**config.mk**
```make
export PLATFORM = asap7
export DESIGN_NAME = pmu_edge_timing_monitor_flat
export DESIGN_NICKNAME = d
export VERILOG_FILES = /design/src/rtl/pmu_edge_timing_monitor_pkg.sv /design/src/rtl/pmu_edge_timing_monitor_if.sv /design/src/rtl/pmu_edge_timing_monitor_chan.sv /design/src/rtl/pmu_edge_timing_monitor.sv /design/src/flat_wrapper.sv
export SDC_FILE = /design/constraint.sdc
export NUM_CORES = 1
export LEC_CHECK = 0
export ABC_AREA = 1
export BUFFER_PORTS_ARGS = -buffer_cell BUFx4_ASAP7_75t_R
export CAP_MARGIN = 30
export CORE_ASPECT_RATIO = 1.25
export CORE_MARGIN = 1.2
export CORE_UTILIZATION = 65
export CORNER = BC
export CTS_BUF_LIST = BUFx8_ASAP7_75t_R
export CTS_CLUSTER_DIAMETER = 25
export DETAILED_ROUTE_END_ITERATION = 8
export PLACE_DENSITY = 0.91
export SYNTH_ARGS = -nofsm -noshare
export SYNTH_HDL_FRONTEND = slang
export SYNTH_HIERARCHICAL = 1
export SYNTH_MINIMUM_KEEP_SIZE = 0
export SYNTH_SLANG_ARGS = --single-unit
```
**constraint.sdc**
```tcl
# times in ps, capacitances in fF
create_clock -name C_clk -period 540 [get_ports C_clk]
set_input_delay 27 -clock C_clk [delete_from_list [all_inputs] [get_ports C_clk]]
set_output_delay 27 -clock C_clk [all_outputs]
set_load 1 [all_outputs]
```
**src/rtl/pmu_edge_timing_monitor_pkg.sv**
```systemverilog
// Shared types for the PMU edge-to-edge timing monitor: channel FSM states,
// edge polarity encodings and verdict codes.
package pmu_mon_pkg;

    typedef enum logic [1:0] {
        IDLE,
        ARMED,
        TIMING
    } state_t;

    localparam logic EDGE_RISE = 1'b0;
    localparam logic EDGE_FALL = 1'b1;

    typedef enum logic [1:0] {
        V_NONE,
        V_PASS,
        V_FAIL
    } verdict_t;

endpackage

```
**src/rtl/pmu_edge_timing_monitor_if.sv**
```systemverilog
// Configuration and status bundle of the edge timing monitor; channel fields
// are packed flat vectors, channel i in slice i.
interface pmu_edge_timing_monitor_if #(
    parameter int unsigned NUM_CH = 4,
    parameter int unsigned CNT_W  = 16,
    parameter int unsigned STAT_W = 8
);
    logic [NUM_CH-1:0]        ch_en;
    logic [NUM_CH-1:0]        a_sig;
    logic [NUM_CH-1:0]        b_sig;
    logic [NUM_CH-1:0]        a_pol;
    logic [NUM_CH-1:0]        b_pol;
    logic [NUM_CH*CNT_W-1:0]  min_cyc;
    logic [NUM_CH*CNT_W-1:0]  max_cyc;
    logic                     clr_stats;
    logic [NUM_CH-1:0]        busy;
    logic [NUM_CH-1:0]        err_pulse;
    logic [NUM_CH-1:0]        err_sticky;
    logic [NUM_CH*STAT_W-1:0] pass_cnt;
    logic [NUM_CH*STAT_W-1:0] fail_cnt;

    modport master (
        output ch_en, a_sig, b_sig, a_pol, b_pol, min_cyc, max_cyc, clr_stats,
        input  busy, err_pulse, err_sticky, pass_cnt, fail_cnt
    );

    modport slave (
        input  ch_en, a_sig, b_sig, a_pol, b_pol, min_cyc, max_cyc, clr_stats,
        output busy, err_pulse, err_sticky, pass_cnt, fail_cnt
    );
endinterface

```
**src/rtl/pmu_edge_timing_monitor_chan.sv**
```systemverilog
// One monitor channel: input synchronisers, edge detection, timing FSM with
// interval counter, and saturating pass/fail statistics.
module pmu_edge_chan
    import pmu_mon_pkg::*;
#(
    parameter int unsigned CNT_W       = 16,
    parameter int unsigned STAT_W      = 8,
    parameter int unsigned SYNC_STAGES = 2
) (
    input  logic              clk,
    input  logic              rst_n,
    input  logic              ch_en,
    input  logic              a_sig,
    input  logic              b_sig,
    input  logic              a_pol,
    input  logic              b_pol,
    input  logic [CNT_W-1:0]  min_cyc,
    input  logic [CNT_W-1:0]  max_cyc,
    input  logic              clr_stats,
    output logic              busy,
    output logic              err_pulse,
    output logic              err_sticky,
    output logic [STAT_W-1:0] pass_cnt,
    output logic [STAT_W-1:0] fail_cnt
);

    logic [SYNC_STAGES-1:0] a_sync_q, a_sync_d;
    logic [SYNC_STAGES-1:0] b_sync_q, b_sync_d;
    logic                   a_dly_q, a_dly_d;
    logic                   b_dly_q, b_dly_d;
    logic                   a_s, b_s, a_edge, b_edge;

    state_t                 state_q, state_d;
    logic [CNT_W-1:0]       cnt_q, cnt_d;
    logic [STAT_W-1:0]      pass_cnt_q, pass_cnt_d;
    logic [STAT_W-1:0]      fail_cnt_q, fail_cnt_d;
    logic                   err_pulse_q, err_pulse_d;
    logic                   err_sticky_q, err_sticky_d;

    verdict_t               v_b, v_a;
    logic                   settle_ok, window_ok;
    logic                   pass_inc;
    logic [1:0]             fail_n;
    logic [STAT_W:0]        pass_sum, fail_sum;

    // Both paths see the same latency, so the delayed copy keeps intervals exact.
    always_comb begin
        a_sync_d = {a_sync_q[SYNC_STAGES-2:0], a_sig};
        b_sync_d = {b_sync_q[SYNC_STAGES-2:0], b_sig};
        a_s      = a_sync_q[SYNC_STAGES-1];
        b_s      = b_sync_q[SYNC_STAGES-1];
        a_dly_d  = a_s;
        b_dly_d  = b_s;
        a_edge   = (a_pol == EDGE_RISE) ? (a_s & ~a_dly_q) : (~a_s & a_dly_q);
        b_edge   = (b_pol == EDGE_RISE) ? (b_s & ~b_dly_q) : (~b_s & b_dly_q);
    end

    assign settle_ok = (b_s == b_pol);
    assign window_ok = (cnt_q > min_cyc) && ((max_cyc == '0) || (cnt_q <= max_cyc));

    // v_b carries the interval verdict, v_a the settle verdict; both can fire together.
    always_comb begin
        state_d = state_q;
        cnt_d   = cnt_q;
        v_b     = V_NONE;
        v_a     = V_NONE;
        if (!ch_en) begin
            state_d = IDLE;
            cnt_d   = '0;
        end else begin
            case (state_q)
                IDLE: begin
                    state_d = ARMED;
                end
                ARMED: begin
                    if (a_edge) begin
                        if (settle_ok) begin
                            state_d = TIMING;
                            cnt_d   = CNT_W'(1);
                        end else begin
                            v_a = V_FAIL;
                        end
                    end
                end
                TIMING: begin
                    if (b_edge) begin
                        v_b     = window_ok ? V_PASS : V_FAIL;
                        state_d = ARMED;
                        cnt_d   = '0;
                        if (a_edge) begin
                            if (settle_ok) begin
                                state_d = TIMING;
                                cnt_d   = CNT_W'(1);
                            end else begin
                                v_a = V_FAIL;
                            end
                        end
                    end else if (a_edge) begin
                        cnt_d = CNT_W'(1);
                    end else if ((max_cyc != '0) && (cnt_q == max_cyc)) begin
                        v_b     = V_FAIL;
                        state_d = ARMED;
                        cnt_d   = '0;
                    end else if (cnt_q != '1) begin
                        cnt_d = cnt_q + CNT_W'(1);
                    end
                end
                default: begin
                    state_d = IDLE;
                    cnt_d   = '0;
                end
            endcase
        end
    end

    always_comb begin
        pass_inc     = (v_b == V_PASS);
        fail_n       = {1'b0, v_b == V_FAIL} + {1'b0, v_a == V_FAIL};
        pass_sum     = {1'b0, pass_cnt_q} + {{STAT_W{1'b0}}, pass_inc};
        fail_sum     = {1'b0, fail_cnt_q} + {{(STAT_W-1){1'b0}}, fail_n};
        err_pulse_d  = (fail_n != 2'd0);
        pass_cnt_d   = pass_sum[STAT_W] ? '1 : pass_sum[STAT_W-1:0];
        fail_cnt_d   = fail_sum[STAT_W] ? '1 : fail_sum[STAT_W-1:0];
        err_sticky_d = err_sticky_q | err_pulse_d;
        if (clr_stats) begin
            pass_cnt_d   = '0;
            fail_cnt_d   = '0;
            err_sticky_d = 1'b0;
        end
    end

    always_ff @(posedge clk) begin
        if (!rst_n) begin
            a_sync_q     <= '0;
            b_sync_q     <= '0;
            a_dly_q      <= 1'b0;
            b_dly_q      <= 1'b0;
            state_q      <= IDLE;
            cnt_q        <= '0;
            pass_cnt_q   <= '0;
            fail_cnt_q   <= '0;
            err_pulse_q  <= 1'b0;
            err_sticky_q <= 1'b0;
        end else begin
            a_sync_q     <= a_sync_d;
            b_sync_q     <= b_sync_d;
            a_dly_q      <= a_dly_d;
            b_dly_q      <= b_dly_d;
            state_q      <= state_d;
            cnt_q        <= cnt_d;
            pass_cnt_q   <= pass_cnt_d;
            fail_cnt_q   <= fail_cnt_d;
            err_pulse_q  <= err_pulse_d;
            err_sticky_q <= err_sticky_d;
        end
    end

    assign busy       = (state_q == TIMING);
    assign err_pulse  = err_pulse_q;
    assign err_sticky = err_sticky_q;
    assign pass_cnt   = pass_cnt_q;
    assign fail_cnt   = fail_cnt_q;

endmodule

```
**src/rtl/pmu_edge_timing_monitor.sv**
```systemverilog
// Multi-channel PMU edge-to-edge timing monitor: slices the bundled vectors
// per channel and fans clr_stats out to every channel.
module pmu_edge_timing_monitor
    import pmu_mon_pkg::*;
#(
    parameter int unsigned NUM_CH      = 4,
    parameter int unsigned CNT_W       = 16,
    parameter int unsigned STAT_W      = 8,
    parameter int unsigned SYNC_STAGES = 2
) (
    input logic                     C_clk,
    input logic                     C_purstb,
    pmu_edge_timing_monitor_if.slave mon
);

    for (genvar i = 0; i < NUM_CH; i++) begin : g_ch
        pmu_edge_chan #(
            .CNT_W      (CNT_W),
            .STAT_W     (STAT_W),
            .SYNC_STAGES(SYNC_STAGES)
        ) u_chan (
            .clk       (C_clk),
            .rst_n     (C_purstb),
            .ch_en     (mon.ch_en[i]),
            .a_sig     (mon.a_sig[i]),
            .b_sig     (mon.b_sig[i]),
            .a_pol     (mon.a_pol[i]),
            .b_pol     (mon.b_pol[i]),
            .min_cyc   (mon.min_cyc[i*CNT_W +: CNT_W]),
            .max_cyc   (mon.max_cyc[i*CNT_W +: CNT_W]),
            .clr_stats (mon.clr_stats),
            .busy      (mon.busy[i]),
            .err_pulse (mon.err_pulse[i]),
            .err_sticky(mon.err_sticky[i]),
            .pass_cnt  (mon.pass_cnt[i*STAT_W +: STAT_W]),
            .fail_cnt  (mon.fail_cnt[i*STAT_W +: STAT_W])
        );
    end

endmodule

```
**src/flat_wrapper.sv**
```systemverilog
// flat-port wrapper written by rule: the top's interface ports become plain ports
module pmu_edge_timing_monitor_flat import pmu_mon_pkg::*;
#(
    parameter int unsigned NUM_CH      = 4,
    parameter int unsigned CNT_W       = 16,
    parameter int unsigned STAT_W      = 8,
    parameter int unsigned SYNC_STAGES = 2
)
  (C_clk, C_purstb, mon_ch_en, mon_a_sig, mon_b_sig, mon_a_pol, mon_b_pol, mon_min_cyc, mon_max_cyc, mon_clr_stats, mon_busy, mon_err_pulse, mon_err_sticky, mon_pass_cnt, mon_fail_cnt);
  pmu_edge_timing_monitor_if #(.NUM_CH(NUM_CH), .CNT_W(CNT_W), .STAT_W(STAT_W)) mon_i ();
  input logic C_clk;
  input logic C_purstb;
  input wire logic [$bits(mon_i.ch_en)-1:0] mon_ch_en;
  input wire logic [$bits(mon_i.a_sig)-1:0] mon_a_sig;
  input wire logic [$bits(mon_i.b_sig)-1:0] mon_b_sig;
  input wire logic [$bits(mon_i.a_pol)-1:0] mon_a_pol;
  input wire logic [$bits(mon_i.b_pol)-1:0] mon_b_pol;
  input wire logic [$bits(mon_i.min_cyc)-1:0] mon_min_cyc;
  input wire logic [$bits(mon_i.max_cyc)-1:0] mon_max_cyc;
  input wire logic [$bits(mon_i.clr_stats)-1:0] mon_clr_stats;
  output wire logic [$bits(mon_i.busy)-1:0] mon_busy;
  output wire logic [$bits(mon_i.err_pulse)-1:0] mon_err_pulse;
  output wire logic [$bits(mon_i.err_sticky)-1:0] mon_err_sticky;
  output wire logic [$bits(mon_i.pass_cnt)-1:0] mon_pass_cnt;
  output wire logic [$bits(mon_i.fail_cnt)-1:0] mon_fail_cnt;
  assign mon_i.ch_en = mon_ch_en;
  assign mon_i.a_sig = mon_a_sig;
  assign mon_i.b_sig = mon_b_sig;
  assign mon_i.a_pol = mon_a_pol;
  assign mon_i.b_pol = mon_b_pol;
  assign mon_i.min_cyc = mon_min_cyc;
  assign mon_i.max_cyc = mon_max_cyc;
  assign mon_i.clr_stats = mon_clr_stats;
  assign mon_busy = mon_i.busy;
  assign mon_err_pulse = mon_i.err_pulse;
  assign mon_err_sticky = mon_i.err_sticky;
  assign mon_pass_cnt = mon_i.pass_cnt;
  assign mon_fail_cnt = mon_i.fail_cnt;
  pmu_edge_timing_monitor #(.NUM_CH(NUM_CH), .CNT_W(CNT_W), .STAT_W(STAT_W), .SYNC_STAGES(SYNC_STAGES)) u_core (.C_clk(C_clk), .C_purstb(C_purstb), .mon(mon_i));
endmodule
```
**asap7_excerpts/config.mk**
```make
# Excerpt of asap7/config.mk
# A value set with ?= is a default, which the design's own settings replace.
export DONT_USE_CELLS          = *x1p*_ASAP7* *xp*_ASAP7*
export DONT_USE_CELLS          += SDF* ICG*
export MIN_ROUTING_LAYER       ?= M2
export MIN_CLK_ROUTING_LAYER   ?= M4
export MAX_ROUTING_LAYER       ?= M7
```
**asap7_excerpts/tech.lef**
```lef
# Excerpt of asap7/lef/asap7_tech_1x_201209.lef
LAYER M2
  TYPE ROUTING ;
  DIRECTION HORIZONTAL ;
  WIDTH 0.018 ;
  PITCH 0.045 0.036 ;
END M2
LAYER M3
  TYPE ROUTING ;
  DIRECTION VERTICAL ;
  PITCH 0.036 ;
  WIDTH 0.018 ;
END M3
LAYER M4
  TYPE ROUTING ;
  DIRECTION HORIZONTAL ;
  PITCH 0.048 ;
  WIDTH 0.024 ;
END M4
LAYER M5
  TYPE ROUTING ;
  DIRECTION VERTICAL ;
  PITCH 0.048 ;
  WIDTH 0.024 ;
END M5
LAYER M6
  TYPE ROUTING ;
  DIRECTION HORIZONTAL ;
  PITCH 0.064 ;
  WIDTH 0.032 ;
END M6
LAYER M7
  TYPE ROUTING ;
  DIRECTION VERTICAL ;
  PITCH 0.064 ;
  WIDTH 0.032 ;
  TYPE ROUTING ;
  DIRECTION VERTICAL ;
END M7
# Excerpt of asap7/lef/asap7sc7p5t_28_R_1x_220121a.lef
SITE asap7sc7p5t
  CLASS CORE ;
  SIZE 0.054 BY 0.270 ;
END asap7sc7p5t
```
**asap7_excerpts/setRC.tcl**
```tcl
# Excerpt of asap7/setRC.tcl
# kohm/um and fF/um, for estimates until the routed wires are extracted.
set_layer_rc -layer M2 -resistance 4.62311E-02 -capacitance 1.84542E-01
set_layer_rc -layer M3 -resistance 3.63251E-02 -capacitance 1.53955E-01
set_layer_rc -layer M4 -resistance 2.03083E-02 -capacitance 1.89434E-01
set_layer_rc -layer M5 -resistance 1.93005E-02 -capacitance 1.71593E-01
set_layer_rc -layer M6 -resistance 1.18619E-02 -capacitance 1.76146E-01
set_layer_rc -layer M7 -resistance 1.25311E-02 -capacitance 1.47030E-01
set_wire_rc -signal -resistance 3.23151E-02 -capacitance 1.73323E-01
set_wire_rc -clock -resistance 5.13971E-02 -capacitance 1.44549E-01
```
**asap7_excerpts/cells.lib**
```liberty
/* Excerpt of the cell library that the flow read, with its values unchanged. Cells: for some kinds
   of gate, the type with the most instances after synthesis of the first run. Some cells of the
   worst setup path after synthesis of the first run are included. Delay tables are given for some
   arcs of that path. Units and nominal conditions, the same in each file, are given once. Other
   cells, attributes and tables are omitted. */
/* asap7/lib/NLDM/asap7sc7p5t_AO_RVT_FF_nldm_211120.lib.gz */
library (asap7sc7p5t_AO_RVT_FF_nldm_211120) {
  delay_model : table_lookup;
  capacitive_load_unit (1,ff);
  leakage_power_unit : "1pW";
  time_unit : "1ps";
  voltage_unit : "1V";
  nom_temperature : 0;
  nom_voltage : 0.77;
  operating_conditions (PVT_0P77V_0C) {
    process : 1;
    temperature : 0;
    voltage : 0.77;
  }
  cell (AOI21x1_ASAP7_75t_R) {
    area : 0.11664;
    leakage_power () {
      value : 80.7926;
    }
    pin (Y) {
      direction : output;
      function : "(!A1 * !B) + (!A2 * !B)";
      max_capacitance : 23.04;
    }
    pin (A1) {
      direction : input;
      capacitance : 1.23979;
    }
    pin (A2) {
      direction : input;
      capacitance : 1.08977;
    }
    pin (B) {
      direction : input;
      capacitance : 1.24162;
    }
  }
}
/* asap7/lib/NLDM/asap7sc7p5t_INVBUF_RVT_FF_nldm_220122.lib.gz */
library (asap7sc7p5t_INVBUF_RVT_FF_nldm_211120) {
  lu_table_template (delay_template_7x7_x1) {
    variable_1 : input_net_transition;
    variable_2 : total_output_net_capacitance;
  }
  cell (INVx1_ASAP7_75t_R) {
    area : 0.04374;
    leakage_power () {
      value : 32.6162;
    }
    pin (Y) {
      direction : output;
      function : "!A";
      max_capacitance : 46.08;
      timing () {
        related_pin : "A";
        timing_sense : negative_unate;
        timing_type : combinational;
        cell_rise (delay_template_7x7_x1) {
          index_1 ("5, 10, 20, 40, 80, 160, 320");
          index_2 ("0.72, 1.44, 2.88, 5.76, 11.52, 23.04, 46.08");
          values ( \
            "5.14806, 7.10554, 10.9386, 18.4988, 33.611, 63.8098, 124.057", \
            "6.61307, 8.77241, 12.5882, 20.1878, 35.2695, 65.3812, 125.717", \
            "8.68634, 11.5546, 16.0743, 23.6779, 38.7117, 68.7532, 129.057", \
            "11.5826, 15.3862, 21.4407, 30.6086, 45.8807, 76.0423, 136.01", \
            "15.5679, 20.7902, 28.861, 41.2033, 59.6935, 89.9615, 149.886", \
            "21.3729, 28.3053, 39.0587, 55.8996, 80.5968, 117.616, 178.899", \
            "30.1036, 39.2435, 53.6985, 75.924, 109.691, 159.007, 233.942" \
          );
        }
      }
    }
    pin (A) {
      direction : input;
      capacitance : 0.683716;
    }
  }
}
/* asap7/lib/NLDM/asap7sc7p5t_SIMPLE_RVT_FF_nldm_211120.lib.gz */
library (asap7sc7p5t_SIMPLE_RVT_FF_nldm_250407) {
  lu_table_template (delay_template_7x7) {
    variable_1 : input_net_transition;
    variable_2 : total_output_net_capacitance;
  }
  cell (NAND2x1_ASAP7_75t_R) {
    area : 0.08748;
    cell_leakage_power : 73.0228;
    leakage_power () {
      value : 73.0228;
    }
    pin (Y) {
      direction : output;
      function : "(!A) + (!B)";
      max_capacitance : 46.08;
      timing () {
        related_pin : "A";
        timing_sense : negative_unate;
        timing_type : combinational;
        cell_fall (delay_template_7x7) {
          index_1 ("5, 10, 20, 40, 80, 160, 320");
          index_2 ("0.72, 1.44, 2.88, 5.76, 11.52, 23.04, 46.08");
          values ( \
            "5.66927, 7.16922, 10.1039, 15.9125, 27.5107, 50.6501, 96.9405", \
            "6.52672, 8.19198, 11.166, 17.006, 28.6087, 51.7564, 98.1068", \
            "7.63134, 9.55224, 12.9468, 19.0134, 30.6546, 53.8143, 100.117", \
            "8.94421, 11.3913, 15.4823, 22.4075, 34.6387, 57.8623, 104.193", \
            "9.953, 13.2663, 18.6856, 27.2252, 41.2865, 65.868, 112.31", \
            "9.6086, 14.2916, 21.6946, 33.1222, 50.7565, 79.1378, 128.274", \
            "6.20106, 12.6839, 22.9249, 38.5928, 61.92, 97.5273, 154.559" \
          );
        }
      }
    }
    pin (A) {
      direction : input;
      capacitance : 1.07898;
    }
    pin (B) {
      direction : input;
      capacitance : 1.08055;
    }
  }
  cell (NOR2x1_ASAP7_75t_R) {
    area : 0.08748;
    cell_leakage_power : 45.8729;
    leakage_power () {
      value : 45.8729;
    }
    pin (Y) {
      direction : output;
      function : "(!A * !B)";
      max_capacitance : 46.08;
    }
    pin (A) {
      direction : input;
      capacitance : 1.08944;
    }
    pin (B) {
      direction : input;
      capacitance : 1.10419;
    }
  }
}
/* asap7/lib/NLDM/asap7sc7p5t_SEQ_RVT_FF_nldm_220123.lib */
library (asap7sc7p5t_SEQ_RVT_FF_nldm_220123) {
  cell (DFFHQNx1_ASAP7_75t_R) {
    area : 0.2916;
    leakage_power () {
      value : 150.698;
    }
    pin (QN) {
      direction : output;
      function : "IQN";
      max_capacitance : 46.08;
    }
    pin (CLK) {
      direction : input;
      capacitance : 0.52201;
    }
    pin (D) {
      direction : input;
      capacitance : 0.62135;
    }
    ff (IQN,IQNN) {
      clocked_on : "CLK";
      next_state : "!D";
    }
  }
}
```
# After elaboration in Yosys (flattened, before gate mapping)
# Index checks and enable logic that the tools add are counted.
# Widths: inputs -> output; s select.
# word_totals
word_cells,326
inputBits,151
output_inout_bits,76
reg_bits,168
# classes
muxes,128
n_eq_ne,52
magnitude_cmp,8
n_addsub,16
n_reduce_logical,41
bitwise,41
# ops
op,count
$mux 16,24
$pmux 16 s3,4
$mux 2,68
$add 16x1->16 const B,4
$eq 16x16->1,4
$gt 16x16->1,4
$le 16x16->1,4
$logic_not 16->1,4
$mux 8,8
$ne 16x16->1 const B,4
$reduce_bool 16->1,4
$add 8x1->9,4
$add 8x2->9,4
$reduce_and 4->1,8
$eq 2x2->1 const B,12
$pmux 2 s3,4
$not 1->1,21
$ne 5x1->1 const B,4
$and 1x1->1,16
$eq 2x1->1 const B,8
$mux 1,16
$ne 2x2->1 const B,8
$pmux 2 s2,4
$ne 3x1->1 const B,4
other kinds (10),41

# Longest topological paths before layout
# Gate-level depths: netlist of the first run.
# logic_depth
depth_word,11
depth_mapped,19
mapped_depth_nobuf,17

# Cells and area by module
# Netlist of the first run, hierarchy kept.
# by_module_without_submodules
mod,cells_per_inst,area_per_inst_um2,seq_area_each_um2,n_inst
pmu_edge_chan (u_core.g_ch[1].u_chan ...),485,56.162,12.247,2
pmu_edge_chan (u_core.g_ch[3].u_chan),484,56.425,12.247,1
pmu_edge_chan (u_core.g_ch[0].u_chan),481,56.089,12.247,1

# Least setup slack after synthesis of the first run
# No wires, ideal clock.
# synth_path
path_type,flip-flop to flip-flop
startpoint,register u_core.g_ch[1].u_chan.cnt_q[15]
endpoint,register u_core.g_ch[1].u_chan.fail_cnt_q[0]
arrival_time_ps,352.9
path_stages_with_launch,19
synth_period_minus_slack_ps,368.0
setup_time_ps,15.1
required_ps,524.9
slack_ps,172.0
n_path_buf,2
path_cell_list,DFFHQNx1 -> BUFx2 -> XOR2x2 -> NAND2x1 -> NOR2x1 -> NAND3x1 -> OR4x1 -> OA21x2 -> INVx1 -> OA211x2 -> BUFx2 -> FAx1 -> NOR2x1 -> AND2x2 -> NAND2x1 -> NOR2x1 -> AND3x1 -> AND2x2 -> OA21x2
# synth_between
elab_chain_cells,11
word_cells_on_any_way,16
cone_classes,add/sub (2); order compare (2); eq/ne (2); mux (7); reduce/logical (3)
# synth_lines
element,line,rtl
"start, declared",pmu_edge_timing_monitor_chan.sv:34,"logic [CNT_W-1:0] cnt_q, cnt_d;"
"start signal, assigned",pmu_edge_timing_monitor_chan.sv:150,cnt_q <= cnt_d;
$le 16x16->1 / $eq 16x16->1 (equally long branches),"pmu_edge_timing_monitor_chan.sv:59, pmu_edge_timing_monitor_chan.sv:100",
$logic_or 1x1->1 / $logic_and 1x1->1 (equally long branches),"pmu_edge_timing_monitor_chan.sv:59, pmu_edge_timing_monitor_chan.sv:100",
$logic_and 1x1->1 / $mux 2 (equally long branches),"pmu_edge_timing_monitor_chan.sv:59, pmu_edge_timing_monitor_chan.sv:100",
"$mux 2, on equally long branches","pmu_edge_timing_monitor_chan.sv:87, pmu_edge_timing_monitor_chan.sv:98",
$mux 2 (*),pmu_edge_timing_monitor_chan.sv:86,if (b_edge) begin
$mux 2 (*),pmu_edge_timing_monitor_chan.sv:71,case (state_q)
$mux 2 (*),pmu_edge_timing_monitor_chan.sv:67,if (!ch_en) begin
$eq 2x2->1 (*),pmu_edge_timing_monitor_chan.sv:118,"fail_n = {1'b0, v_b == V_FAIL} + {1'b0, v_a == V_FAIL};"
$add 1x1->2 (*),pmu_edge_timing_monitor_chan.sv:118,
$add 8x2->9 (*),pmu_edge_timing_monitor_chan.sv:120,"fail_sum = {1'b0, fail_cnt_q} + {{(STAT_W-1){1'b0}}, fail_n};"
$mux 8 (*),pmu_edge_timing_monitor_chan.sv:123,fail_cnt_d = fail_sum[STAT_W] ? '1 : fail_sum[STAT_W-1:0];
"end signal, assigned",pmu_edge_timing_monitor_chan.sv:152,fail_cnt_q <= fail_cnt_d;
"end, declared",pmu_edge_timing_monitor_chan.sv:36,"logic [STAT_W-1:0] fail_cnt_q, fail_cnt_d;"
# Every way passes the cells marked *; elsewhere a longest branch is shown, timed or not.
# A chain may end at the register's enable or synchronous reset.

# Worst setup path in the final report of the first run
# layout_path
startpoint,register u_core.g_ch[2].u_chan.cnt_q[15]
endpoint,register u_core.g_ch[2].u_chan.fail_cnt_q[0]
# layout_between
elab_chain_cells,11
word_cells_on_any_way,16
cone_classes,add/sub (2); order compare (2); eq/ne (2); mux (7); reduce/logical (3)
# layout_lines
element,line
"start, declared",pmu_edge_timing_monitor_chan.sv:34
"start signal, assigned",pmu_edge_timing_monitor_chan.sv:150
$le 16x16->1 / $eq 16x16->1 (equally long branches),"pmu_edge_timing_monitor_chan.sv:59, pmu_edge_timing_monitor_chan.sv:100"
$logic_or 1x1->1 / $logic_and 1x1->1 (equally long branches),"pmu_edge_timing_monitor_chan.sv:59, pmu_edge_timing_monitor_chan.sv:100"
$logic_and 1x1->1 / $mux 2 (equally long branches),"pmu_edge_timing_monitor_chan.sv:59, pmu_edge_timing_monitor_chan.sv:100"
"$mux 2, on equally long branches","pmu_edge_timing_monitor_chan.sv:87, pmu_edge_timing_monitor_chan.sv:98"
$mux 2 (*),pmu_edge_timing_monitor_chan.sv:86
$mux 2 (*),pmu_edge_timing_monitor_chan.sv:71
$mux 2 (*),pmu_edge_timing_monitor_chan.sv:67
$eq 2x2->1 (*),pmu_edge_timing_monitor_chan.sv:118
$add 1x1->2 (*),pmu_edge_timing_monitor_chan.sv:118
$add 8x2->9 (*),pmu_edge_timing_monitor_chan.sv:120
$mux 8 (*),pmu_edge_timing_monitor_chan.sv:123
"end signal, assigned",pmu_edge_timing_monitor_chan.sv:152
"end, declared",pmu_edge_timing_monitor_chan.sv:36
# Marked as above.

# Use of the excerpt's cells after synthesis of the first run
# synth_cells_by_type
cell,count,area_um2
NOR2x1,302,26.419
INVx1,289,12.641
NAND2x1,228,19.945
DFFHQNx1,168,48.989
AOI21x1,156,18.196
types not in the excerpt (37),792,98.648
total,1935,224.838

# Slew, load and delay along the worst setup path after synthesis of the first run
# No wires, ideal clock.
# synth_path_start
path_type,flip-flop to flip-flop
launch_clock_arrival_ps,0.0
# synth_arcs
cell,arc,edges,in_slew_ps,fanout,load_cap_fF,arc_delay_ps
DFFHQNx1,CLK to QN,rise to rise,0.0,1,0.58,31.5
BUFx2,A to Y,rise to rise,11.7,8,7.41,23.5
XOR2x2,A to Y,rise to rise,24.8,2,1.64,28.9
NAND2x1,A to Y,rise to fall,9.7,2,2.17,9.6
NOR2x1,A to Y,fall to rise,13.1,3,3.32,15.7
NAND3x1,A to Y,rise to fall,22.9,3,3.06,14.7
OR4x1,B to Y,fall to fall,21.4,2,1.70,30.8
OA21x2,A1 to Y,fall to fall,15.0,2,1.76,19.7
INVx1,A to Y,fall to rise,9.0,2,1.06,7.3
OA211x2,B to Y,rise to rise,9.1,1,0.58,19.1
BUFx2,A to Y,rise to rise,7.7,2,3.34,16.6
FAx1,B to CON,rise to fall,13.0,2,2.18,20.5
NOR2x1,B to Y,fall to rise,31.8,2,1.48,14.0
AND2x2,A to Y,rise to rise,18.1,2,2.00,18.0
NAND2x1,B to Y,rise to fall,10.3,2,2.10,9.5
NOR2x1,B to Y,fall to rise,14.0,3,2.19,12.5
AND3x1,A to Y,rise to rise,18.3,3,1.86,23.3
AND2x2,A to Y,rise to rise,15.9,6,3.66,20.4
OA21x2,A1 to Y,rise to rise,15.1,1,0.62,17.2
# synth_capture
arrival_time_ps,352.9
required_ps,524.9
slack_ps,172.0

==> results.py, run 1 <==
metrics = {
    "min_path": {
        "hp-class": "primary input to flop",
    },
    "timing": {
        "period_minus_slack_ps": 380,
        "fin_hold_ws_ps": 4.89,
        "grt_setup_unrepaired": "false",
        "finalMaxSlewViolations": 0,
        "max_slew.worst_pin.slew_ps": 155,
        "min_period_over_period_pct": 70.5,
        "report.final.hold_viol_count": 0,
        "worst_slew_margin_rel_pct": 51.6,
        "finalSetupTns_ps": 0,
        "setup_viol_count_final": 0,
        "clock_skew_ps": 4.37,
        "fmax_ghz": 2.63,
    },
    "worst_setup_path": {
        "most_repeated_library_cell_on_the_critical_path": "NOR2x1_ASAP7_75t_R",
        "timing.critical_path.cells": "XOR2x2, NAND2x1, NOR2x1, NAND3x1, OR4x1, OA21x2, INVx1, OA211x2, FAx1, NOR2x1, AND2x2, NAND2x1, NOR2x1, AND3x1, AND2x2, OA21x2",
        "worstPathMaxFanout": 8,
        "cp_num_buf_inv": 1,
        "critical-path-slowest-cell": "DFFHQNx1_ASAP7_75t_R",
        "category_of_the_worst_setup_path_launch_point": "flop",
        "worst-endpoint-arrival_ps": 425,
        "worstSetupEndpointType": "flop",
        "slowest_delay_ps": 61,
        "cpLargestDelayFamily": "simple AND/OR/NAND/NOR gates",
        "crit_required_ps": 585,
        "criticalPathCategory": "flop to flop",
    },
    "drt": {
        "dr_total_vias": 15400,
        "wl_per_cell_um": 1.84,
        "totalWireLength_mm": 4.21,
        "final_ant_viol_nets": 0,
        "detail_route.vias_per_cell": 6.75,
        "drt_iter0_drc": 225,
        "drt_pre_antenna_iters": 4,
        "drc": 0,
    },
    "yosys": {
        "synth.cell_area_um2": 225,
        "post_synth_inst_count": 1935,
        "synth.lib_cells_used.distinct": 42,
        "synth_seq_area_share_pct": 21.8,
        "ys.warnings.count": 37,
        "post_synth.cell_area_avg_um2": 0.116,
        "synth.ff_latch_count": 168,
        "postSynthNetCount": 2090,
    },
    "final_layout": {
        "drive_gt1_share_pct": 31.1,
        "area_growth_syn_to_layout_pct": 11.0,
        "fillerInstances": 1656,
        "final_cell_mix": "302 x NOR2x1_ASAP7_75t_R, 290 x INVx1_ASAP7_75t_R, 228 x NAND2x1_ASAP7_75t_R",
        "antenna_cells_inserted": 0,
        "mostFrequentLayoutCell": "NOR2x1_ASAP7_75t_R",
        "layout.area.seq_um2": 49.0,
        "final_cell_area_um2": 250,
        "layout.nets": 2274,
        "multi_input_comb_area_um2": 154,
    },
    "clock_tree": {
        "number_of_h_tree_branching_levels": 4,
        "worst_setup_hold_path_clk_slew_ps": 16,
        "postCtsSetupRepairBufs": 0,
        "clk_latency_ps": 51,
        "cts_buffers": 17,
        "max-clock-path-buffers": 2,
        "cts_tree": "done",
        "root_buffer_master": "BUFx8_ASAP7_75t_R",
        "numClockSinks": 168,
    },
    "global_routing": {
        "grt_pass1_vias": 15500,
        "globalRouteOverflowTotal": 0,
        "grt_first_pass_wirelength_mm": 6.97,
        "grt_max_degree": 17,
        "grt_usage_pct": 11.8,
    },
    "placement": {
        "dpl.hpwl_mm": 3.56,
        "placedInstanceArea_um2": 244,
        "port_buffers": 226,
        "place.gp.congestion": 0.577,
    },
    "die": {
        "die-width_um": 19.0,
        "die_area_um2": 441,
        "floorplan.initialDensity_pct": 66.1,
        "number_of_placed_i_o_pins": 227,
        "std_cell_rows": 76,
        "core-area_um2": 340,
        "die_height_um": 23.2,
    },
    "run": {
        "drv_cap": 0,
    },
    "pwr": {
        "peakVddDrop_mv": 2.72,
        "total_leakage_power_nw": 169,
        "power-per-cell-area_nw_per_um2": 4100,
    },
    "run_status": {
        "outcome": "finished, final reports clean",
    },
}
## synth_stat cells
library cell          number  area share [%]
AND2x2_ASAP7_75t_R        73             2.8
AND2x4_ASAP7_75t_R         5            0.32
AND3x1_ASAP7_75t_R        27             1.1
AND3x2_ASAP7_75t_R         5            0.23
AND3x4_ASAP7_75t_R         2            0.18
AND4x1_ASAP7_75t_R         5            0.23
AO21x1_ASAP7_75t_R        55             2.1
AOI211x1_ASAP7_75t_R       5            0.39
AOI21x1_ASAP7_75t_R      156             8.1
AOI22x1_ASAP7_75t_R        4            0.26
BUFx12f_ASAP7_75t_R        6            0.70
BUFx16f_ASAP7_75t_R        1            0.14
BUFx2_ASAP7_75t_R         25            0.81
BUFx3_ASAP7_75t_R         14            0.54
BUFx4f_ASAP7_75t_R        10            0.52
BUFx6f_ASAP7_75t_R        13            0.84
DFFHQNx1_ASAP7_75t_R     168              22
FAx1_ASAP7_75t_R           4            0.36
INVx1_ASAP7_75t_R        289             5.6
INVx2_ASAP7_75t_R         11            0.29
INVx3_ASAP7_75t_R          3           0.097
INVx5_ASAP7_75t_R          2           0.091
MAJx2_ASAP7_75t_R          9            0.53
NAND2x1_ASAP7_75t_R      228             8.9
NAND2x2_ASAP7_75t_R       21             1.4
NAND3x1_ASAP7_75t_R       36             2.6
NAND3x2_ASAP7_75t_R        5            0.65
NOR2x1_ASAP7_75t_R       302              12
NOR2x2_ASAP7_75t_R        14            0.91
NOR3x1_ASAP7_75t_R        19             1.4
NOR3x2_ASAP7_75t_R         1            0.13
OA211x2_ASAP7_75t_R        8            0.42
OA21x2_ASAP7_75t_R        49             2.2
OAI21x1_ASAP7_75t_R      119             6.2
OAI22x1_ASAP7_75t_R        2            0.13
OR2x2_ASAP7_75t_R         10            0.39
OR2x6_ASAP7_75t_R          2            0.16
OR3x1_ASAP7_75t_R         16            0.62
OR4x1_ASAP7_75t_R         30             1.4
OR5x1_ASAP7_75t_R          2            0.10
XNOR2x2_ASAP7_75t_R       47             3.4
XOR2x2_ASAP7_75t_R       132             9.4
## registers in the layout (all words and copies together) (netlist names), 8 cells and up
| signal | flops |
|---|---|
| u_core/g_ch.u_chan/pass_cnt | 32 |
| u_core/g_ch.u_chan/b_sync_q | 8 |
| u_core/g_ch.u_chan/a_sync_q | 8 |
| u_core/g_ch.u_chan/fail_cnt | 32 |
| u_core/g_ch.u_chan/state_q | 8 |
| u_core/g_ch.u_chan/cnt_q | 64 |
## kinds of logic (layout without fill, tap and decap cells)
group | count (synthesis) | after routing | share of synthesized area, %
AO/OA/AOI/OAI | 398 | 398 | 19.8
XOR/XNOR | 179 | 179 | 12.8
adder cells (fa/ha/maj) | 13 | 13 | 0.888
buffers and inverters | 374 | 571 | 9.66
flip-flops | 168 | 168 | 21.8
AND/OR/NAND/NOR | 803 | 803 | 35.1
## worst paths after layout
kind / start / endpoint / slack, ps / cells after the start
worst min register to register: u_core/g_ch[3].u_chan/a_sync_q[0]$_SDFF_PN0_ / u_core/g_ch[3].u_chan/a_sync_q[1]$_SDFF_PN0_ / 31 / 1
worst max-delay path: u_core/g_ch[2].u_chan/cnt_q[15]$_SDFFE_PN0P_ / u_core/g_ch[2].u_chan/fail_cnt[0]$_SDFF_PP0_ / 160 / 16
worst min-delay path: mon_b_sig[2] / u_core/g_ch[2].u_chan/b_sync_q[0]$_SDFF_PN0_ / 5 / 3
worst max register to register: u_core/g_ch[2].u_chan/cnt_q[15]$_SDFFE_PN0P_ / u_core/g_ch[2].u_chan/fail_cnt[0]$_SDFF_PP0_ / 160 / 16
## metal layers
metal | wire (µm) | part of all wire [%] | track usage, %
M7 | 0 | 0 | 0
M6 | 0 | 0 | 0
M5 | 129 | 3.1 | 2.90
M4 | 295 | 7.0 | 2.82
M3 | 2300 | 55 | 27.4
M2 | 1480 | 35 | 23.6
## stage by stage
stage                     std cells  power [mW]  setup slack, ps  utilization (%)
final                          2284        1.02              160             73.4
after global routing           2284        1.05              146             73.4
after CTS                      2284        1.03              161             73.4
after detailed placement       2244       0.670              159             71.8
after global placement         2244       0.668              165             71.8
after floorplan                1935       0.603              172                -
## tightest hold or removal path, delay by kind of cell
kind,cells,cell delay [ps]
buf+inv,2,27
simple gates,1,13
## where the power goes
group	switching (mW)	total (mW)	leakage [nW]	internal (mW)
Sequential	0.00362	0.476	27.6	0.472
Combinational	0.0929	0.180	137	0.0873
Clock	0.194	0.368	3.79	0.174
## timing repair
action                    4_1_cts  5_1_grt
hold endpoints to repair        8        0
hold buffers                    8        0
resized for setup               0        0
## layout make-up
class	instances	share of cell area [%]
sequential	168	19.6
clock buffer	19	1.33
tap	152	1.78
timing repair buffer	234	9.47
multi-input combinational	1393	61.7
inverter	305	5.49
clock inverter	13	0.555
No activity file was read; power rests on OpenSTA's default activity.
==> run 2: changes to the inputs <==
Settings changed: CORE_UTILIZATION 65 to 55, PLACE_DENSITY 0.91 to 0.82.
Clock period 540 ps to 350 ps, I/O delays scaled along.
==> results.py, run 2 (synthesis gave the netlist of run 1 again) <==
metrics = {
    "run_status": {
        "outcome": "finished, final reports clean",
    },
    "pwr": {
        "total_power_mw": 1.58,
        "peakVddDrop_mv": 2.72,
        "total_leakage_power_nw": 187,
        "power-per-cell-area_nw_per_um2": 6050,
    },
    "clock_tree": {
        "cts_buffers": 17,
        "max-clock-path-buffers": 2,
        "root_buffer_master": "BUFx8_ASAP7_75t_R",
        "numClockSinks": 168,
        "clk_latency_ps": 52,
        "cts_tree": "done",
        "worst_setup_hold_path_clk_slew_ps": 15,
        "number_of_h_tree_branching_levels": 4,
    },
    "final_layout": {
        "layout.nets": 2394,
        "fillerInstances": 2041,
        "final_cell_area_um2": 262,
        "drive_gt1_share_pct": 35.8,
        "largest_register_ffs": 64,
        "antenna_cells_inserted": 0,
        "mostFrequentLayoutCell": "NOR2x1_ASAP7_75t_R",
        "area_growth_syn_to_layout_pct": 16.5,
        "final_cell_mix": "298 x NOR2x1_ASAP7_75t_R, 286 x INVx1_ASAP7_75t_R, 226 x BUFx4_ASAP7_75t_R",
        "postLayoutCoreUtil_pct": 64.8,
        "fin_cells": 2417,
        "regMostFlops": "u_core/g_ch.u_chan/cnt_q",
    },
    "placement": {
        "placedInstanceArea_um2": 254,
        "port_buffers": 226,
        "post-place-cells": 2352,
        "dpl.hpwl_mm": 3.78,
        "place.gp.congestion": 0.560,
        "post-place-ws_ps": -1.77,
    },
    "die": {
        "die_height_um": 25.0,
        "die-width_um": 20.5,
        "number_of_placed_i_o_pins": 227,
        "die_area_um2": 512,
        "floorplan.initialDensity_pct": 55.6,
        "std_cell_rows": 83,
        "core-area_um2": 404,
    },
    "run": {
        "drv_cap": 0,
    },
    "timing": {
        "finalMaxSlewViolations": 0,
        "final_critical_path_setup_slack_ps": 10.9,
        "setup_viol_count_final": 0,
        "finalSetupTns_ps": 0,
        "min_period_over_period_pct": 96.9,
        "fin_hold_ws_ps": 5.35,
        "worst_slew_margin_rel_pct": 53.7,
        "report.final.hold_viol_count": 0,
        "fmax_ghz": 2.95,
        "clock_skew_ps": 4.28,
        "period_minus_slack_ps": 339,
        "max_slew.worst_pin.slew_ps": 148,
    },
    "global_routing": {
        "grt_pass1_vias": 15700,
        "grt_usage_pct": 10.6,
        "grt_max_degree": 17,
        "grt_first_pass_wirelength_mm": 7.19,
        "globalRouteOverflowTotal": 0,
    },
    "worst_setup_path": {
        "timing.critical_path.cells": "BUFx3, XOR2x2, NAND2x1, NOR2x1, INVx1, NOR2x1, AOI21x1, OAI21x1, OA211x2, FAx1, NOR2x1, AND2x2, NAND2x1, NOR2x1, AND3x1, AND2x4, OA21x2",
        "worstPathMaxFanout": 6,
        "most_repeated_library_cell_on_the_critical_path": "NOR2x1_ASAP7_75t_R",
        "rr_startpoint": "u_core/g_ch[2].u_chan/cnt_q[14]$_SDFFE_PN0P_",
        "critical-path-slowest-cell": "DFFHQNx1_ASAP7_75t_R",
        "cpLargestDelayFamily": "simple AND/OR/NAND/NOR gates",
        "startpoint": "u_core/g_ch[2].u_chan/cnt_q[14]$_SDFFE_PN0P_",
        "ff2ff_setup_slack_ps": 11,
        "category_of_the_worst_setup_path_launch_point": "flop",
        "slowest_delay_ps": 44,
        "criticalPathCategory": "flop to flop",
        "worstSetupEndpointType": "flop",
        "crit_required_ps": 396,
        "worst-endpoint-arrival_ps": 385,
        "worst_r2r_endpoint": "u_core/g_ch[2].u_chan/fail_cnt[3]$_SDFF_PP0_",
        "cp_num_buf_inv": 2,
        "rr_worst_depth": 17,
    },
    "drt": {
        "drt_pre_antenna_iters": 4,
        "drc": 0,
        "drt_iter0_drc": 155,
        "dr_total_vias": 15800,
        "wl_per_cell_um": 1.83,
        "totalWireLength_mm": 4.42,
        "detail_route.vias_per_cell": 6.53,
        "final_ant_viol_nets": 0,
    },
    "min_path": {
        "worstHoldPathCells": 2,
        "hold_start": "C_purstb",
        "hold-path-endpoint": "u_core/g_ch[0].u_chan/a_sync_q[0]$_SDFF_PN0_",
        "hp-class": "primary input to flop",
    },
}
run 2: cell types whose count changed in the layout (fill, tap and decap cells not counted), moves of 3 or more:
cell	delta
BUFx2_ASAP7_75t_R	+17
BUFx3_ASAP7_75t_R	+91
BUFx6f_ASAP7_75t_R	+12
DFFHQNx1_ASAP7_75t_R	-6
DFFHQNx2_ASAP7_75t_R	+6
INVx1_ASAP7_75t_R	-4
INVx2_ASAP7_75t_R	+3
NAND2x1_ASAP7_75t_R	-5
NAND2x2_ASAP7_75t_R	+5
NOR2x1_ASAP7_75t_R	-4
NOR2x2_ASAP7_75t_R	+4
run 2: final cells by class:
type	count	area, µm²	share of cell area, %
clock inverter	13	1.40	0.535
multi-input combinational	1393	155	59.2
sequential	168	49.1	18.7
tap	166	4.84	1.85
inverter	305	13.7	5.25
timing repair buffer	354	34.6	13.2
clock buffer	18	3.15	1.20
run 2: where the power goes:
part / internal [mW] / switching, mW
logic: 0.141 / 0.149
clock network: 0.257 / 0.304
registers: 0.728 / 0.00508
run 2: per-layer routing:
layer  global-route usage, %  routed length [µm]
M3                      23.9                2370
M7                         0                   0
M4                      3.01                 328
M2                      21.7                1590
M5                      2.55                 126
M6                         0                   0
run 2: timing repair:
item                                   CTS  global route
endpoints found under the hold margin   14             0
hold buffers                            25             0
setup buffers                            0             9
gates resized for setup                  0            11
setup endpoints to repair                0            28
run 2: how the worst max path moves through the flow:
stage / cells after the start / endpoint / slack (ps)
final: 17 / u_core/g_ch[2].u_chan/fail_cnt[3]$_SDFF_PP0_ / 11
after global routing: 16 / u_core/g_ch[2].u_chan/fail_cnt[4]$_SDFF_PP0_ / -1
after CTS: 17 / u_core/g_ch[2].u_chan/fail_cnt[3]$_SDFF_PP0_ / 2
after detailed placement: 17 / u_core/g_ch[3].u_chan/fail_cnt[2]$_SDFF_PP0_ / -2
after global placement: 16 / u_core/g_ch[2].u_chan/fail_cnt[1]$_SDFF_PP0_ / 4
after floorplan: 18 / u_core/g_ch[1].u_chan/fail_cnt[0]$_SDFF_PP0_ / 0.5
==> run 3: changes to the inputs <==
Settings changed: CELL_PAD_IN_SITES_DETAIL_PLACEMENT set to 0, CELL_PAD_IN_SITES_GLOBAL_PLACEMENT set to 1, CORE_UTILIZATION 55 to 42, PLACE_DENSITY 0.82 to 0.81.
==> results.py, run 3 (synthesis gave the netlist of run 1 again) <==
metrics = {
    "worst_setup_path": {
        "worstSetupEndpointType": "flop",
        "category_of_the_worst_setup_path_launch_point": "flop",
        "critical-path-slowest-cell": "DFFHQNx1_ASAP7_75t_R",
        "worstPathMaxFanout": 3,
        "worst-endpoint-arrival_ps": 386,
        "crit_required_ps": 395,
        "timing.critical_path.cells": "XOR2x2, NAND2x2, NOR2x2, BUFx6f, INVx1, NOR2x1, AOI21x1, NOR2x1, OA211x2, FAx1, NOR2x1, AND2x2, NAND2x1, NOR2x1, BUFx3, XOR2x2, OA21x2",
        "ff2ff_setup_slack_ps": 9,
        "most_repeated_library_cell_on_the_critical_path": "NOR2x1_ASAP7_75t_R",
        "slowest_delay_ps": 46,
        "criticalPathCategory": "flop to flop",
    },
    "placement": {
        "port_buffers": 226,
        "post-place-ws_ps": -3.56,
        "place.gp.congestion": 0.572,
        "dpl.hpwl_mm": 3.96,
    },
    "drt": {
        "m4_routed_length_um": 235,
        "dr_total_vias": 15700,
        "drt_iter0_drc": 162,
        "m2Wirelength_mm": 1.75,
        "wl_m3_mm": 2.46,
        "totalWireLength_mm": 4.61,
        "drc": 0,
        "detail_route.vias_per_cell": 6.38,
        "wl_per_cell_um": 1.87,
        "drt_pre_antenna_iters": 4,
        "final_ant_viol_nets": 0,
    },
    "global_routing": {
        "grt_usage_pct": 8.62,
        "grt_max_degree": 19,
        "grt_pass1_vias": 15500,
        "grt_first_pass_wirelength_mm": 7.33,
        "globalRouteOverflowTotal": 0,
    },
    "final_layout": {
        "final_cell_mix": "297 x NOR2x1_ASAP7_75t_R, 286 x INVx1_ASAP7_75t_R, 226 x BUFx4_ASAP7_75t_R",
        "area_growth_syn_to_layout_pct": 18.4,
        "mostFrequentLayoutCell": "NOR2x1_ASAP7_75t_R",
        "antenna_cells_inserted": 0,
        "layout.nets": 2421,
        "drive_gt1_share_pct": 36.8,
        "regMostFlops": "u_core/g_ch.u_chan/cnt_q",
        "largest_register_ffs": 64,
    },
    "die": {
        "core-area_um2": 529,
        "std_cell_rows": 95,
        "floorplan.initialDensity_pct": 42.5,
        "die-width_um": 23.1,
        "die_area_um2": 653,
        "number_of_placed_i_o_pins": 227,
        "die_height_um": 28.3,
    },
    "clock_tree": {
        "max-clock-path-buffers": 2,
        "worst_setup_hold_path_clk_slew_ps": 17,
        "clk_latency_ps": 53,
        "cts_buffers": 17,
        "numClockSinks": 168,
        "root_buffer_master": "BUFx8_ASAP7_75t_R",
        "cts_tree": "done",
        "number_of_h_tree_branching_levels": 4,
    },
    "run_status": {
        "outcome": "finished, final reports clean",
    },
    "pwr": {
        "total_power_mw": 1.65,
        "peakVddDrop_mv": 2.98,
        "total_leakage_power_nw": 191,
        "power-per-cell-area_nw_per_um2": 6210,
    },
    "timing": {
        "clock_skew_ps": 5.40,
        "max_slew.worst_pin.slew_ps": 149,
        "min_period_over_period_pct": 97.3,
        "fmax_ghz": 2.94,
        "finalMaxSlewViolations": 0,
        "period_minus_slack_ps": 341,
        "report.final.hold_viol_count": 0,
        "worst_slew_margin_rel_pct": 53.5,
        "final_critical_path_setup_slack_ps": 9.30,
        "setup_viol_count_final": 0,
    },
    "run": {
        "drv_cap": 0,
    },
    "min_path": {
        "hp-class": "primary input to flop",
    },
}
[run 3: repair_timing]
action,4_1_cts,5_1_grt
pin swaps,0,15
resized for setup,2,16
setup buffers,0,21
hold buffers,26,0
cloned,0,0
endpoints found under the hold margin,14,0
setup endpoints to repair,5,27
[run 3: critical path: cells and delay by family, from the launching register on]
| family | cells | cell delay (ps) |
|---|---|---|
| and+or+nand+nor | 8 | 114 |
| adders and majority gates | 1 | 23 |
| buffers and inverters | 3 | 42 |
| DFF | 1 | 46 |
| xor gates and xnor gates | 2 | 50 |
| AOI/OAI and AO/OA | 3 | 53 |
[run 3: layer usage]
layer / vias up / track usage (%) / part of all wire (%)
M2: 8399 / 17.5 / 38
M3: 520 / 19.5 / 53
M6: 0 / 0 / 0
M1: 6701 / - / -
M7: - / 0 / 0
M4: 126 / 2.06 / 5.1
M5: 0 / 2.41 / 3.4
[run 3: cell type report]
class | instances | area (µm²)
inverters | 305 | 13.7
fillers | 2795 | 263
well taps | 190 | 5.54
flip-flops and latches | 168 | 49.1
repair buffers | 381 | 36.5
multi-input cells | 1393 | 155
clock buffers | 18 | 3.15
clock inverters | 14 | 3.05
[run 3: power breakdown]
| part | leakage (nW) | internal [mW] | switching, mW |
|---|---|---|---|
| Clock | 4.30 | 0.276 | 0.354 |
| Sequential | 28.0 | 0.726 | 0.00507 |
| Combinational | 158 | 0.143 | 0.149 |
[run 3: worst paths after layout]
kind | start | endpoint | depth (start not counted)
setup / recovery | u_core/g_ch[2].u_chan/cnt_q[15]$_SDFFE_PN0P_ | u_core/g_ch[2].u_chan/fail_cnt[5]$_SDFF_PP0_ | 17
hold / removal | C_purstb | u_core/g_ch[0].u_chan/b_sync_q[0]$_SDFF_PN0_ | 2
setup reg to reg | u_core/g_ch[2].u_chan/cnt_q[15]$_SDFFE_PN0P_ | u_core/g_ch[2].u_chan/fail_cnt[5]$_SDFF_PP0_ | 17
hold reg to reg | u_core/g_ch[1].u_chan/b_sync_q[0]$_SDFF_PN0_ | u_core/g_ch[1].u_chan/b_sync_q[1]$_SDFF_PN0_ | 1
[run 3: metrics by stage]
step | cell area, µm² | setup TNS [ps] | util, % | hold WS [ps] | std cells
after global placement | 256 | 0 | 48.3 | 33.1 | 2390
after global routing | 266 | -0.919 | 50.3 | 2.52 | 2469
after detailed placement | 256 | -19.6 | 48.3 | 33.4 | 2390
final | 266 | 0 | 50.3 | 4.58 | 2469
after CTS | 264 | 0 | 49.9 | 0.431 | 2448
after floorplan | 226 | 0 | - | 19.7 | 1935
